**config.mk**
```make
export PLATFORM = ihp-sg13g2
export DESIGN_NAME = dram_seq_ctrl
export DESIGN_NICKNAME = d
export VERILOG_FILES = /design/src/rtl/dram_ctrl_pkg.sv /design/src/rtl/dram_addr_gen.sv /design/src/rtl/dram_seq_ctrl.sv
export SDC_FILE = /design/constraint.sdc
export NUM_CORES = 1
export LEC_CHECK = 0
export ABC_AREA = 1
export BUFFER_PORTS_ARGS = -buffer_cell sg13g2_buf_4
export CORE_MARGIN = 22
export CORE_UTILIZATION = 49
export CTS_BUF_LIST = sg13g2_buf_4
export DETAILED_ROUTE_END_ITERATION = 6
export PLACE_DENSITY_LB_ADDON = 0.25
export SLEW_MARGIN = 20
export SYNTH_ARGS = -nofsm -noshare
export SYNTH_HDL_FRONTEND = slang
export SYNTH_SLANG_ARGS = --single-unit
```
**constraint.sdc**
```tcl
create_clock -name clk -period 1.1 [get_ports clk]
set_input_delay 0.11 -clock clk [delete_from_list [all_inputs] [get_ports clk]]
set_output_delay 0.11 -clock clk [all_outputs]
set_load 0.1 [all_outputs]
```
**src/rtl/dram_ctrl_pkg.sv**
```systemverilog
// Shared types and default parameters for the DRAM access sequencer.
package dram_ctrl_pkg;

  localparam int unsigned DEF_ADDR_W   = 8;
  localparam int unsigned DEF_LANES    = 4;
  localparam int unsigned DEF_STRIDE_W = 7;

  typedef enum logic [1:0] {
    IDLE  = 2'd0,
    ISSUE = 2'd1,
    DONE  = 2'd2
  } state_e;

  // Lane counter width; a single lane still needs one bit.
  function automatic int unsigned cnt_w(input int unsigned lanes);
    return (lanes > 1) ? $clog2(lanes) : 1;
  endfunction

endpackage

```
**src/rtl/dram_addr_gen.sv**
```systemverilog
// Per-lane address generator: loads a base, then adds the latched stride per step.
module dram_addr_gen #(
  parameter int unsigned ADDR_W   = 8,
  parameter int unsigned STRIDE_W = 7
) (
  input  logic                clk,
  input  logic                rst_n,
  input  logic                load,
  input  logic [ADDR_W-1:0]   base,
  input  logic [STRIDE_W-1:0] stride_in,
  input  logic                step,
  output logic [ADDR_W-1:0]   addr
);

  logic [ADDR_W-1:0]   addr_q,   addr_d;
  logic [STRIDE_W-1:0] stride_q, stride_d;

  // Accumulate instead of k*stride; the adder wraps modulo 2^ADDR_W.
  always_comb begin
    addr_d   = addr_q;
    stride_d = stride_q;
    if (load) begin
      addr_d   = base;
      stride_d = stride_in;
    end else if (step) begin
      addr_d = addr_q + ADDR_W'(stride_q);
    end
  end

  always_ff @(posedge clk or negedge rst_n) begin
    if (!rst_n) begin
      addr_q   <= '0;
      stride_q <= '0;
    end else begin
      addr_q   <= addr_d;
      stride_q <= stride_d;
    end
  end

  assign addr = addr_q;

endmodule

```
**src/rtl/dram_seq_ctrl.sv**
```systemverilog
// Issues one DRAM access per lane (one-hot enable, strided or shared address),
// then pulses done; supports abort and back-to-back starts.
module dram_seq_ctrl
  import dram_ctrl_pkg::*;
#(
  parameter int unsigned ADDR_W   = DEF_ADDR_W,
  parameter int unsigned LANES    = DEF_LANES,
  parameter int unsigned STRIDE_W = DEF_STRIDE_W
) (
  input  logic                clk,
  input  logic                rst_n,
  input  logic                start,
  input  logic                write_en,
  input  logic                strided,
  input  logic [ADDR_W-1:0]   base_addr,
  input  logic [STRIDE_W-1:0] stride,
  input  logic                abort,
  output logic [LANES-1:0]    lane_en,
  output logic [ADDR_W-1:0]   dram_address,
  output logic                dram_we,
  output logic                busy,
  output logic                done
);

  localparam int unsigned    K_W    = cnt_w(LANES);
  localparam logic [K_W-1:0] K_LAST = K_W'(LANES - 1);

  state_e           state_q,   state_d;
  logic [K_W-1:0]   k_q,       k_d;
  logic [LANES-1:0] lane_en_q, lane_en_d;
  logic             we_q,      we_d;
  logic             busy_q,    busy_d;
  logic             done_q,    done_d;
  logic             strd_q,    strd_d;
  logic             load_c;
  logic             step_c;

  always_comb begin
    state_d   = state_q;
    k_d       = k_q;
    lane_en_d = lane_en_q;
    we_d      = we_q;
    busy_d    = busy_q;
    done_d    = 1'b0;
    strd_d    = strd_q;
    load_c    = 1'b0;
    step_c    = 1'b0;
    unique case (state_q)
      IDLE, DONE: begin
        if (start) begin
          // Stores always use per-lane addressing.
          state_d   = ISSUE;
          k_d       = '0;
          lane_en_d = LANES'(1);
          we_d      = write_en;
          busy_d    = 1'b1;
          strd_d    = strided | write_en;
          load_c    = 1'b1;
        end else begin
          state_d   = IDLE;
          lane_en_d = '0;
          we_d      = 1'b0;
          busy_d    = 1'b0;
        end
      end
      ISSUE: begin
        if (abort) begin
          state_d   = IDLE;
          lane_en_d = '0;
          we_d      = 1'b0;
          busy_d    = 1'b0;
        end else if (k_q == K_LAST) begin
          state_d   = DONE;
          lane_en_d = '0;
          we_d      = 1'b0;
          busy_d    = 1'b0;
          done_d    = 1'b1;
        end else begin
          k_d       = K_W'(k_q + 1'b1);
          lane_en_d = lane_en_q << 1;
          step_c    = strd_q;
        end
      end
      default: begin
        state_d   = IDLE;
        lane_en_d = '0;
        we_d      = 1'b0;
        busy_d    = 1'b0;
      end
    endcase
  end

  always_ff @(posedge clk or negedge rst_n) begin
    if (!rst_n) begin
      state_q   <= IDLE;
      k_q       <= '0;
      lane_en_q <= '0;
      we_q      <= 1'b0;
      busy_q    <= 1'b0;
      done_q    <= 1'b0;
      strd_q    <= 1'b0;
    end else begin
      state_q   <= state_d;
      k_q       <= k_d;
      lane_en_q <= lane_en_d;
      we_q      <= we_d;
      busy_q    <= busy_d;
      done_q    <= done_d;
      strd_q    <= strd_d;
    end
  end

  dram_addr_gen #(
    .ADDR_W   (ADDR_W),
    .STRIDE_W (STRIDE_W)
  ) u_addr_gen (
    .clk       (clk),
    .rst_n     (rst_n),
    .load      (load_c),
    .base      (base_addr),
    .stride_in (stride),
    .step      (step_c),
    .addr      (dram_address)
  );

  assign lane_en = lane_en_q;
  assign dram_we = we_q;
  assign busy    = busy_q;
  assign done    = done_q;

endmodule

```
### Word level (Yosys, flattened, before mapping)

Index checks and enable logic that the tools add are counted.

| cells by class | value |
|---|---|
| $add $sub $neg | 2 |
| equal/unequal tests | 7 |
| muxes and demuxes | 27 |
| bitwise operators | 1 |
| reductions and logical operators | 6 |

Operators with widths:

| operator | number |
|---|---|
| 8-bit 2-to-1 mux | 2 |
| 1-bit 2-to-1 mux | 13 |
| 2-bit 2-to-1 mux | 5 |
| 8-bit by 7-bit adder with 8-bit output | 1 |
| 4-bit 2-to-1 mux | 2 |
| 2-bit case mux with 2 select lines | 2 |
| 4-bit case mux with 2 select lines | 1 |
| 2-bit != test (second input constant) | 3 |
| 2-bit == test (second input constant) | 2 |
| 1-bit case mux with 2 select lines | 2 |
| 4-bit AND reduction | 1 |
| 2-bit nonzero test | 2 |
| 3-bit != test (second input constant) | 1 |
| 2-bit by 1-bit adder with 2-bit output (second input constant) | 1 |
| 2-bit by 1-bit == test with 1-bit output (second input constant) | 1 |
| 2-bit zero test | 1 |
| 2-bit AND reduction | 1 |
| 2-bit OR reduction | 1 |
| 1-bit OR | 1 |

| word-level totals | value |
|---|---|
| flip-flop bits (word level) | 27 |
| bits of input ports | 21 |
| output and inout port bits | 15 |
| logic and storage cells | 52 |

### Depth between registers and ports, before layout

Gate-level depths: netlist of run 1.

| depth | value |
|---|---|
| depth after elaboration | 6 |
| mapped depth | 16 |

### Hierarchy

From an unflattened synthesis of run 1, not the netlist that was laid out.

| unflattened totals | value |
|---|---|
| cells, all modules | 124 |
| area total of the unflattened synthesis | 2285.8 um^2 |

Modules (own cells, without submodules):

| module | instances | cells each | area an instance (um^2) |
|---|---|---|---|
| dram_addr_gen | 1 | 83 | 1476.6 |
| dram_seq_ctrl | 1 | 41 | 809.2 |

### Worst setup path before layout of run 1

No wires, ideal clock.

| timing path | value |
|---|---|
| kind | reg2reg |
| start point | register u_addr_gen.addr_q[0], in the netlist u_addr_gen.addr[0] |
| end point | register u_addr_gen.addr_q[7], in the netlist u_addr_gen.addr[7] |
| setup time | 0.121 ns |
| arrival time | 1.384 ns |
| slack | -0.405 ns |
| cell stages (with the launch flop) | 16 |
| path buffers | 0 |
| cell sequence | dfrbpq_1 -> nand2_2 -> o21ai_1 -> nand2_2 -> nand2_2 -> nand2_2 -> nand2_2 -> nand2_2 -> nand2_2 -> nand2_2 -> nand2_1 -> nand2_2 -> nand3_1 -> nand3_1 -> nand2_1 -> nand2_1 |

| on the way | value |
|---|---|
| longest elaborated chain between the ends | 3 |

Ends and longest elaborated chain:

| element | line | text |
|---|---|---|
| start, declared | dram_addr_gen.sv:15 | `logic [ADDR_W-1:0] addr_q, addr_d;` |
| start signal, assigned | dram_addr_gen.sv:35 | `addr_q <= addr_d;` |
| 8-bit by 7-bit adder with 8-bit output | dram_addr_gen.sv:26 | `addr_d = addr_q + ADDR_W'(stride_q);` |
| 8-bit 2-to-1 mux | dram_addr_gen.sv:25 | `end else if (step) begin` |
| 8-bit 2-to-1 mux | dram_addr_gen.sv:22 | `if (load) begin` |

No other way between the ends. The select of a mux whose other input is x is not followed.
A chain may end at the register's enable or synchronous reset.

### Worst setup path after layout of run 1

| timing path | value |
|---|---|
| start point | register u_addr_gen.stride_q[0] |
| end point | register u_addr_gen.addr_q[7], in the netlist u_addr_gen.addr[7] |

| on the way | value |
|---|---|
| longest elaborated chain between the ends | 3 |

Ends and longest elaborated chain:

| element | line | text |
|---|---|---|
| start, declared | dram_addr_gen.sv:16 | `logic [STRIDE_W-1:0] stride_q, stride_d;` |
| start signal, assigned | dram_addr_gen.sv:36 | `stride_q <= stride_d;` |
| 8-bit by 7-bit adder with 8-bit output | dram_addr_gen.sv:26 |  |
| 8-bit 2-to-1 mux | dram_addr_gen.sv:25 |  |
| 8-bit 2-to-1 mux | dram_addr_gen.sv:22 |  |

No other way between the ends. The select of a mux whose other input is x is not followed.

==> results of run 1 <==
synth_stat cells:
master / count
nand3_1: 5
xnor2_1: 2
buf_1: 2
nand2_1: 16
nor2_1: 5
a21oi_2: 1
nor2b_1: 3
nand2b_1: 2
buf_4: 1
inv_2: 3
nand2_2: 9
a22oi_1: 4
nand3b_1: 1
mux2_1: 7
a21oi_1: 9
inv_1: 8
or2_1: 3
nor3_2: 1
xor2_1: 5
a21o_1: 2
dfrbpq_1: 26
inv_4: 2
o21ai_1: 11
kinds of logic after synthesis:
group                  synth area share [%]
AO/OA/AOI/OAI                          11.6
multiplexers                           5.57
XOR/XNOR                               4.46
buffers and inverters                  5.09
flip-flops                             55.9
AND/OR/NAND/NOR                        17.4
layout make-up:
cell class	instances	area, µm²	area share (%)
repair buffers	70	826	25.7
inverters	13	90.7	2.83
multi-input cells	86	914	28.5
clock buffers	5	72.6	2.26
flip-flops and latches	26	1290	40.1
clock inverters	3	16.3	0.509
worst max path at each step:
stage	depth (start not counted)	slack [ps]	startpoint	endpoint
global placement	16	-30	u_addr_gen.stride_q[1]	u_addr_gen.addr[7]
finish	16	-100	u_addr_gen.stride_q[0]	u_addr_gen.addr[7]
global route	16	-240	u_addr_gen.stride_q[0]	u_addr_gen.addr[7]
floorplan	16	-210	u_addr_gen.addr[0]	u_addr_gen.addr[7]
CTS	16	-80	u_addr_gen.addr[0]	u_addr_gen.addr[7]
detailed placement	16	-80	u_addr_gen.stride_q[0]	u_addr_gen.addr[7]
layer usage:
layer | GRT usage (%) | vias up
Metal5 | 0 | -
Metal2 | 15.3 | 438
Metal1 | - | 589
Metal3 | 7.26 | 12
Metal4 | 0 | 0
state kept, by name, indices dropped and copies added, names as in the netlist, 2 cells and up:
signal,cells
k_q,2
lane_en,4
u_addr_gen.addr,8
u_addr_gen.stride_q,7
worst reg2reg max path, stage delays in order, from the launching register on:
cell,delay (ps)
dfrbpq_2,200
nand2_2,50
o21ai_1,140
nand2_2,90
nand2_2,40
nand2_2,50
nand2_2,40
nand2_2,50
nand2_2,40
nand2_2,50
nand2_2,40
nand2_2,60
nand2_1,40
nand2_1,50
nand3_1,40
nand2_1,60
nand2_1,30
power groups by stage:
stage,Sequential (mW),Clock [mW],Combinational (mW)
3_3_place_gp,1.91,0,1.94
6_report,1.91,0.383,2.10
3_5_place_dp,1.92,0,1.98
5_1_grt,1.94,0.429,2.27
4_1_cts,1.91,0.394,2.14
2_1_floorplan,2.50,0,0.820
repair_timing:
item	in CTS	in global routing
setup endpoints to repair	3	7
pin swaps	11	11
setup buffers	16	6
gates resized for setup	3	5
gates cloned	0	0
==> impl_metrics.tcl, run 1 <==
set metrics [dict create \
    holdPathEnd "dram_we" \
    max_stage_delay_ps 200 \
    rrSetupSlack_ps -100 \
    slew_headroom_pct 91.0 \
    power_mw 4.40 \
    fillers 191 \
    holdCritStartpoint "write_en" \
    rsz0062_at_grt "yes" \
    ys_ff_latch 26 \
    startpoint_type "flop" \
    cts_buffers 5 \
    yosysSeqAreaShare_pct 55.9 \
    outcome "complete, but fails checks" \
    crit_family "simple AND/OR/NAND/NOR gates" \
    synth.largest_area_cell "dfrbpq_1" \
    tns_ps -215 \
    crit_buf_inv 0 \
    hp-class "in2reg" \
    tightest_slew_ps 226 \
    timing.rr.end "u_addr_gen.addr[7]" \
    grt_pass1_vias 1101 \
    wl_um 4500 \
    wl_metal3_um 1750 \
    netlist_area_mm2 0.00228 \
    irDropWorstVdd_uv 14200 \
    port_buffers 35 \
    die_x_um 112 \
    worstPathRequired_ps 1190 \
    placed_cells 184 \
    p_per_area_mw_per_mm2 1370 \
    violations "negative setup slack" \
    clock_sinks 26 \
    p_sw_mw 1.65 \
    place_ws_ps -76.4 \
    die_area_mm2 0.0126 \
    hold_viol_final 0 \
    syn-num-nets 149 \
    first_pass_iters 4 \
    fmax_mhz 835 \
    utilization_pct 73.7 \
    final_common_cell "buf_4" \
    cts_root_buffer "buf_4" \
    crit_type "reg2reg" \
    avgViaCountPerCell 5.12 \
    antenna_found_initial 0 \
    drt-metal2-wl_um 2690 \
    r2r_start "u_addr_gen.stride_q[0]" \
    rows 17 \
    critPathSlowestCell "dfrbpq_2" \
    cts_buffer_depth 2 \
    finalClockSkew_ps 5.67 \
    syn2layout_area_growth_pct 40.6 \
    setup_viol 3 \
    ios 36 \
    core_area_mm2 0.00435 \
    start_util_pct 52.4 \
    maxCapViolations 0 \
    grt_overflow 0 \
    path_max_fanout 3 \
    hold_slack_ps 93.8 \
    p_int_mw 2.75 \
    vias 1039 \
    synth-warning-count 1 \
    path_cells "nand2_2 > o21ai_1 > nand2_2 > nand2_2 > nand2_2 > nand2_2 > nand2_2 > nand2_2 > nand2_2 > nand2_2 > nand2_2 > nand2_1 > nand2_1 > nand3_1 > nand2_1 > nand2_1" \
    crit_arrival_ps 1290 \
    wire_per_inst_um 22.2 \
    tapCellCount 0 \
    path_common_cell "nand2_2" \
    min_path_cells 3 \
    instances_no_fill 203 \
    grt_pass1_wl_um 7190 \
    syn_inst 128 \
    power.share.clock_pct 8.7 \
    drv_fanout 0 \
    cts_tree "built" \
    grt_usage_pct 5.37 \
    min_period_over_period_pct 109 \
    die_h_um 112 \
    drc 0 \
    drive_gt1_share_pct 37.4 \
    p_sw_share_pct 37.5 \
    syn_area_per_cell_um2 17.8 \
    layout_min_cycle_time_ps 1200 \
    stdcell_area_mm2 0.00321 \
    final_cell_mix "buf_4 (41), buf_1 (27), dfrbpq_1 (19)" \
    path_clk_slew_ps 50 \
    synthTopCellsByArea "dfrbpq_1 (56%), mux2_1 (5.6%), nand2_1 (5.1%)" \
    synth_top_area_share_pct 55.9 \
    pwr-share-comb_pct 47.8 \
    wl_metal4_um 65 \
    fin_ws_ps -97.8 \
    place_congestion 0.519 \
    hpwl_um 3570 \
    crit_path_end_kind "flop" \
    p_leak_nw 99.3 \
    cts.hold.buffers_added 0 \
    slew_viol_final 0 \
    yosys.cell_types.count 23 \
    post_dp_cell_area_mm2 0.00301 \
    insertion_delay_ps 200 \
    ant_nets 0 \
    top_layer "Metal4" \
    r2r_cells 16 \
    grt_max_degree 9 \
    final_nets 223 \
    n_antenna_cell 0 \
    htreeDepth 2 \
    first_iter_violations 41 \
    p_seq_share_pct 43.5 \
]
No activity file was read; power rests on OpenSTA's default activity.
==> inputs of run 2 (changes only) <==
- PLACE_DENSITY_LB_ADDON: 0.25 -> 0.2
==> run 2 against run 1 <==
Effect of this change: final area fell by 0.40%; worst hold slack lost 3.3 ps; maximum frequency fell by 2.8%; sequential share of layout area rose by 0.10 points; the run still ends with negative setup slack unresolved; worst setup slack worse by 35 ps; largest power group unchanged; die area unchanged; clock power fell by 1%; global-route usage hardly changed; final cell count is 2.5% higher; register-to-register slack worse by 30 ps; clock-buffer cell count did not move; combinational power is essentially flat.
==> impl_metrics.tcl, run 2 (synthesis gave the netlist of run 1 again) <==
set metrics [dict create \
    max_stage_delay_ps 200 \
    largest_reg_flops 8 \
    hpwl_um 3520 \
    htreeDepth 2 \
    min_path_cells 3 \
    fmax_mhz 811 \
    p_per_area_mw_per_mm2 1380 \
    wl_metal4_um 68 \
    power_mw 4.40 \
    irDropWorstVdd_uv 15100 \
    cts_buffer_depth 2 \
    fillers 180 \
    p_leak_nw 101 \
    holdCritStartpoint "write_en" \
    critPathSlowestCell "dfrbpq_1" \
    tns_ps -430 \
    fin_ws_ps -133 \
    grt_max_degree 9 \
    path_max_fanout 3 \
    slew_viol_final 0 \
    final_nets 228 \
    final_common_cell "buf_4" \
    avgViaCountPerCell 5.36 \
    crit_buf_inv 0 \
    path_clk_slew_ps 50 \
    slew_headroom_pct 90.6 \
    n_antenna_cell 0 \
    violations "negative setup slack" \
    crit_arrival_ps 1320 \
    core_area_mm2 0.00435 \
    crit_path_end_kind "flop" \
    cts.hold.buffers_added 0 \
    wire_per_inst_um 22.0 \
    first_pass_iters 4 \
    drt-metal2-wl_um 2580 \
    drv_fanout 0 \
    post_dp_cell_area_mm2 0.00296 \
    timing.rr.end "u_addr_gen.addr[7]" \
    rows 17 \
    syn2layout_area_growth_pct 40.0 \
    worstPathRequired_ps 1190 \
    drive_gt1_share_pct 35.1 \
    tightest_slew_ps 236 \
    tapCellCount 0 \
    rrSetupSlack_ps -130 \
    place_congestion 0.492 \
    die_h_um 112 \
    multi_input_area_um2 922 \
    start_util_pct 52.4 \
    finalClockSkew_ps 5.94 \
    antenna_found_initial 0 \
    grt_pass1_vias 1092 \
    wl_um 4580 \
    insertion_delay_ps 200 \
    top_layer "Metal4" \
    cts_tree "built" \
    first_iter_violations 56 \
    stdcell_area_mm2 0.00319 \
    crit_family "simple AND/OR/NAND/NOR gates" \
    min_period_over_period_pct 112 \
    r2r_start "u_addr_gen.stride_q[0]" \
    ios 36 \
    wl_metal3_um 1930 \
    ant_nets 0 \
    path_cells "nand2_2 > o21ai_1 > nand2_2 > nand2_2 > nand2_2 > nand2_2 > nand2_2 > nand2_2 > nand2_2 > nand2_2 > nand2_2 > nand3_1 > nand3_1 > nand2_1 > nand2_1" \
    regArea_mm2 0.00128 \
    clock_sinks 26 \
    crit_type "reg2reg" \
    drc 0 \
    die_x_um 112 \
    path_common_cell "nand2_2" \
    layout_min_cycle_time_ps 1230 \
    startpoint_type "flop" \
    cts_buffers 5 \
    grt_usage_pct 5.36 \
    grt_overflow 0 \
    rsz0062_at_grt "yes" \
    hp-class "in2reg" \
    port_buffers 35 \
    outcome "complete, but fails checks" \
    hold_viol_final 0 \
    r2r_cells 15 \
    maxCapViolations 0 \
    vias 1114 \
    grt_pass1_wl_um 7170 \
    final_cell_mix "buf_4 (41), buf_1 (36), dfrbpq_1 (20)" \
    die_area_mm2 0.0126 \
    setup_viol 4 \
    cts_root_buffer "buf_4" \
    holdPathEnd "dram_we" \
]
==> run 2: changes by cell type in the layout (fill, tap and decap cells not counted), sizes merged <==
cell  delta
buf      +5
==> run 2: layout make-up <==
class,instances,share of cell area [%]
clock buffers,5,2.27
flip-flops and latches,26,40.2
multi-input cells,86,28.9
clock inverters,3,0.511
repair buffers,75,25.4
inverters,13,2.73
==> run 2: how the worst max path moves through the flow <==
stage / startpoint / to / slack (ps) / depth (start not counted)
floorplan: u_addr_gen.addr[0] / u_addr_gen.addr[7] / -210 / 16
global placement: u_addr_gen.addr[1] / u_addr_gen.addr[7] / -20 / 16
detailed placement: u_addr_gen.addr[1] / u_addr_gen.addr[7] / -100 / 16
CTS: u_addr_gen.addr[0] / u_addr_gen.addr[7] / -90 / 15
global route: u_addr_gen.stride_q[0] / u_addr_gen.addr[7] / -240 / 15
finish: u_addr_gen.stride_q[0] / u_addr_gen.addr[7] / -130 / 15
==> run 2: worst min-delay path: cells and delay by family <==
kind | cells | cell delay [ps]
AOI/OAI and AO/OA | 1 | 50
buffers and inverters | 2 | 90
==> run 2: metrics by stage <==
| step | hold WS, ps | cells | util, % | setup slack [ps] |
|---|---|---|---|---|
| 6_report | 90.5 | 208 | 73.4 | -133 |
| 5_1_grt | 77.4 | 208 | 73.4 | -244 |
| 4_1_cts | 85.0 | 199 | 71.8 | -92.0 |
| 3_5_place_dp | 268 | 182 | 68.1 | -103 |
| 3_3_place_gp | 264 | 182 | 68.1 | -18.9 |
| 2_1_floorplan | 207 | 128 | - | -206 |
==> run 2: power breakdown <==
group          switching [mW]  internal, mW
Combinational            1.30         0.813
Clock                   0.203         0.176
Sequential              0.171          1.74
Total                    1.68          2.72
==> run 2: timing repair <==
| action | CTS | global route |
|---|---|---|
| setup endpoints to repair | 2 | 8 |
| resized for setup | 2 | 2 |
| setup buffers | 9 | 12 |
| pin swaps | 3 | 10 |
| endpoints found under the hold margin | 0 | 0 |
==> run 2: metal layers <==
layer   vias up  global-route usage [%]
Metal5        -                       0
Metal1      600                       -
Metal2      496                    14.2
Metal4        0                       0
Metal3       18                    8.05
==> inputs of run 3 (changes only) <==
- SKIP_CTS_REPAIR_TIMING: default -> 1
==> run 3 against run 2 <==
Effect of this change: the run still ends with negative setup slack unresolved; first-iteration DRC count grew 1.8%; sequential cell count unchanged; critical path depth did not move; worst setup slack got worse by 23 ps; combinational power is 2% lower; die area unchanged; power decreased by 0.85%; critical endpoint unchanged; largest power group unchanged.
==> impl_metrics.tcl, run 3 (synthesis gave the netlist of run 1 again) <==
set metrics [dict create \
    htreeDepth 2 \
    pwr-share-comb_pct 47.5 \
    vias 1109 \
    min_period_over_period_pct 114 \
    startpoint_type "flop" \
    die_h_um 112 \
    die_area_mm2 0.0126 \
    layout_min_cycle_time_ps 1260 \
    critPathSlowestCell "dfrbpq_2" \
    slew_viol_final 0 \
    p_sw_mw 1.67 \
    clock_sinks 26 \
    cts_tree "built" \
    cts_buffer_depth 2 \
    rsz0062_at_grt "yes" \
    largest_reg_flops 8 \
    place_congestion 0.492 \
    rrSetupSlack_ps -160 \
    cts_buffers 5 \
    path_common_cell "nand2_2" \
    path_max_fanout 3 \
    path_cells "nand2_2 > o21ai_1 > nand2_2 > nand2_2 > nand2_2 > nand2_2 > nand2_2 > nand2_2 > nand2_2 > nand2_2 > nand2_2 > nand3_1 > nand3_1 > nand2_1 > nand2_1" \
    ios 36 \
    place_ws_ps -103 \
    first_pass_iters 4 \
    die_x_um 112 \
    grt_overflow 0 \
    max_stage_delay_ps 200 \
    maxCapViolations 0 \
    p_leak_nw 102 \
    r2r_start "u_addr_gen.addr[0]" \
    stdcell_area_mm2 0.00316 \
    slew_headroom_pct 90.6 \
    setup_viol 3 \
    p_int_mw 2.69 \
    tapCellCount 0 \
    crit_path_end_kind "flop" \
    n_antenna_cell 0 \
    rows 17 \
    crit_buf_inv 0 \
    cts_root_buffer "buf_4" \
    drive_gt1_share_pct 37.1 \
    syn2layout_area_growth_pct 38.4 \
    port_buffers 35 \
    hpwl_um 3520 \
    antenna_found_initial 0 \
    core_area_mm2 0.00435 \
    r2r_cells 15 \
    avgViaCountPerCell 5.49 \
    worstPathRequired_ps 1180 \
    ant_nets 0 \
    crit_type "reg2reg" \
    grt_pass1_wl_um 7030 \
    first_iter_violations 57 \
    drv_fanout 0 \
    p_per_area_mw_per_mm2 1380 \
    hold_viol_final 0 \
    insertion_delay_ps 200 \
    final_nets 222 \
    start_util_pct 52.4 \
    final_common_cell "buf_4" \
    path_clk_slew_ps 50 \
    crit_family "simple AND/OR/NAND/NOR gates" \
    grt_pass1_vias 1073 \
    grt_usage_pct 5.25 \
    fin_ws_ps -155 \
    tightest_slew_ps 235 \
    wire_per_inst_um 22.6 \
    timing.rr.end "u_addr_gen.addr[7]" \
    wl_um 4570 \
    grt_max_degree 9 \
    hold_slack_ps 89.3 \
    min_path_cells 3 \
    p_sw_share_pct 38.3 \
    final_cell_mix "buf_4 (41), buf_1 (29), dfrbpq_1 (20)" \
    post_dp_cell_area_mm2 0.00296 \
    fillers 187 \
    power_mw 4.36 \
    fmax_mhz 797 \
    drc 0 \
    hp-class "in2reg" \
    holdCritStartpoint "write_en" \
    irDropWorstVdd_uv 14800 \
    p_seq_share_pct 43.7 \
    power.share.clock_pct 8.8 \
    holdPathEnd "dram_we" \
    violations "negative setup slack" \
    finalClockSkew_ps 6.04 \
    crit_arrival_ps 1340 \
    outcome "complete, but fails checks" \
]
-- run 3: cell count changes in the layout (fill, tap and decap cells not counted), sizes merged --
| cell | before | now |
|---|---|---|
| buf | 80 | 74 |
-- run 3: final cells by class --
type | count | area, µm² | area share [%]
Clock buffer | 5 | 72.6 | 2.30
Clock inverter | 3 | 16.3 | 0.517
Inverter | 13 | 87.1 | 2.76
Multi-Input combinational cell | 86 | 927 | 29.4
Sequential cell | 26 | 1280 | 40.7
Timing Repair Buffer | 69 | 769 | 24.4
-- run 3: how the worst max path moves through the flow --
stage | startpoint | end | slack (ps) | cells past startpoint
2_1_floorplan | u_addr_gen.addr[0] | u_addr_gen.addr[7] | -210 | 16
3_3_place_gp | u_addr_gen.addr[1] | u_addr_gen.addr[7] | -20 | 16
3_5_place_dp | u_addr_gen.addr[1] | u_addr_gen.addr[7] | -100 | 16
4_1_cts | u_addr_gen.stride_q[1] | u_addr_gen.addr[7] | -120 | 16
5_1_grt | u_addr_gen.addr[0] | u_addr_gen.addr[7] | -250 | 15
6_report | u_addr_gen.addr[0] | u_addr_gen.addr[7] | -160 | 15
-- run 3: tightest hold or removal path: stages --
cell and delay, ps:
buf_4 60, inv_1 30, o21ai_1 50
-- run 3: layer usage --
layer / vias to the layer above / wire [µm] / track usage (%)
Metal1: 589 / - / -
Metal2: 491 / 2500 / 13.9
Metal3: 29 / 1920 / 7.90
Metal4: 0 / 151 / 0
Metal5: - / 0 / 0
-- run 3: per-stage QoR --
stage / cells / util (%) / setup TNS [ps]
2_1_floorplan: 128 / - / -1230
3_3_place_gp: 182 / 68.1 / -18.9
3_5_place_dp: 182 / 68.1 / -136
4_1_cts: 190 / 70.1 / -160
5_1_grt: 202 / 72.6 / -888
6_report: 202 / 72.6 / -399
-- run 3: power by group through the flow --
| stage | clock network, mW | registers [mW] | logic (mW) |
|---|---|---|---|
| 6_report | 0.382 | 1.91 | 2.07 |
| 5_1_grt | 0.425 | 1.93 | 2.22 |
| 4_1_cts | 0.392 | 1.90 | 1.95 |
| 3_5_place_dp | 0 | 1.92 | 1.94 |
| 3_3_place_gp | 0 | 1.90 | 1.89 |
| 2_1_floorplan | 0 | 2.50 | 0.820 |
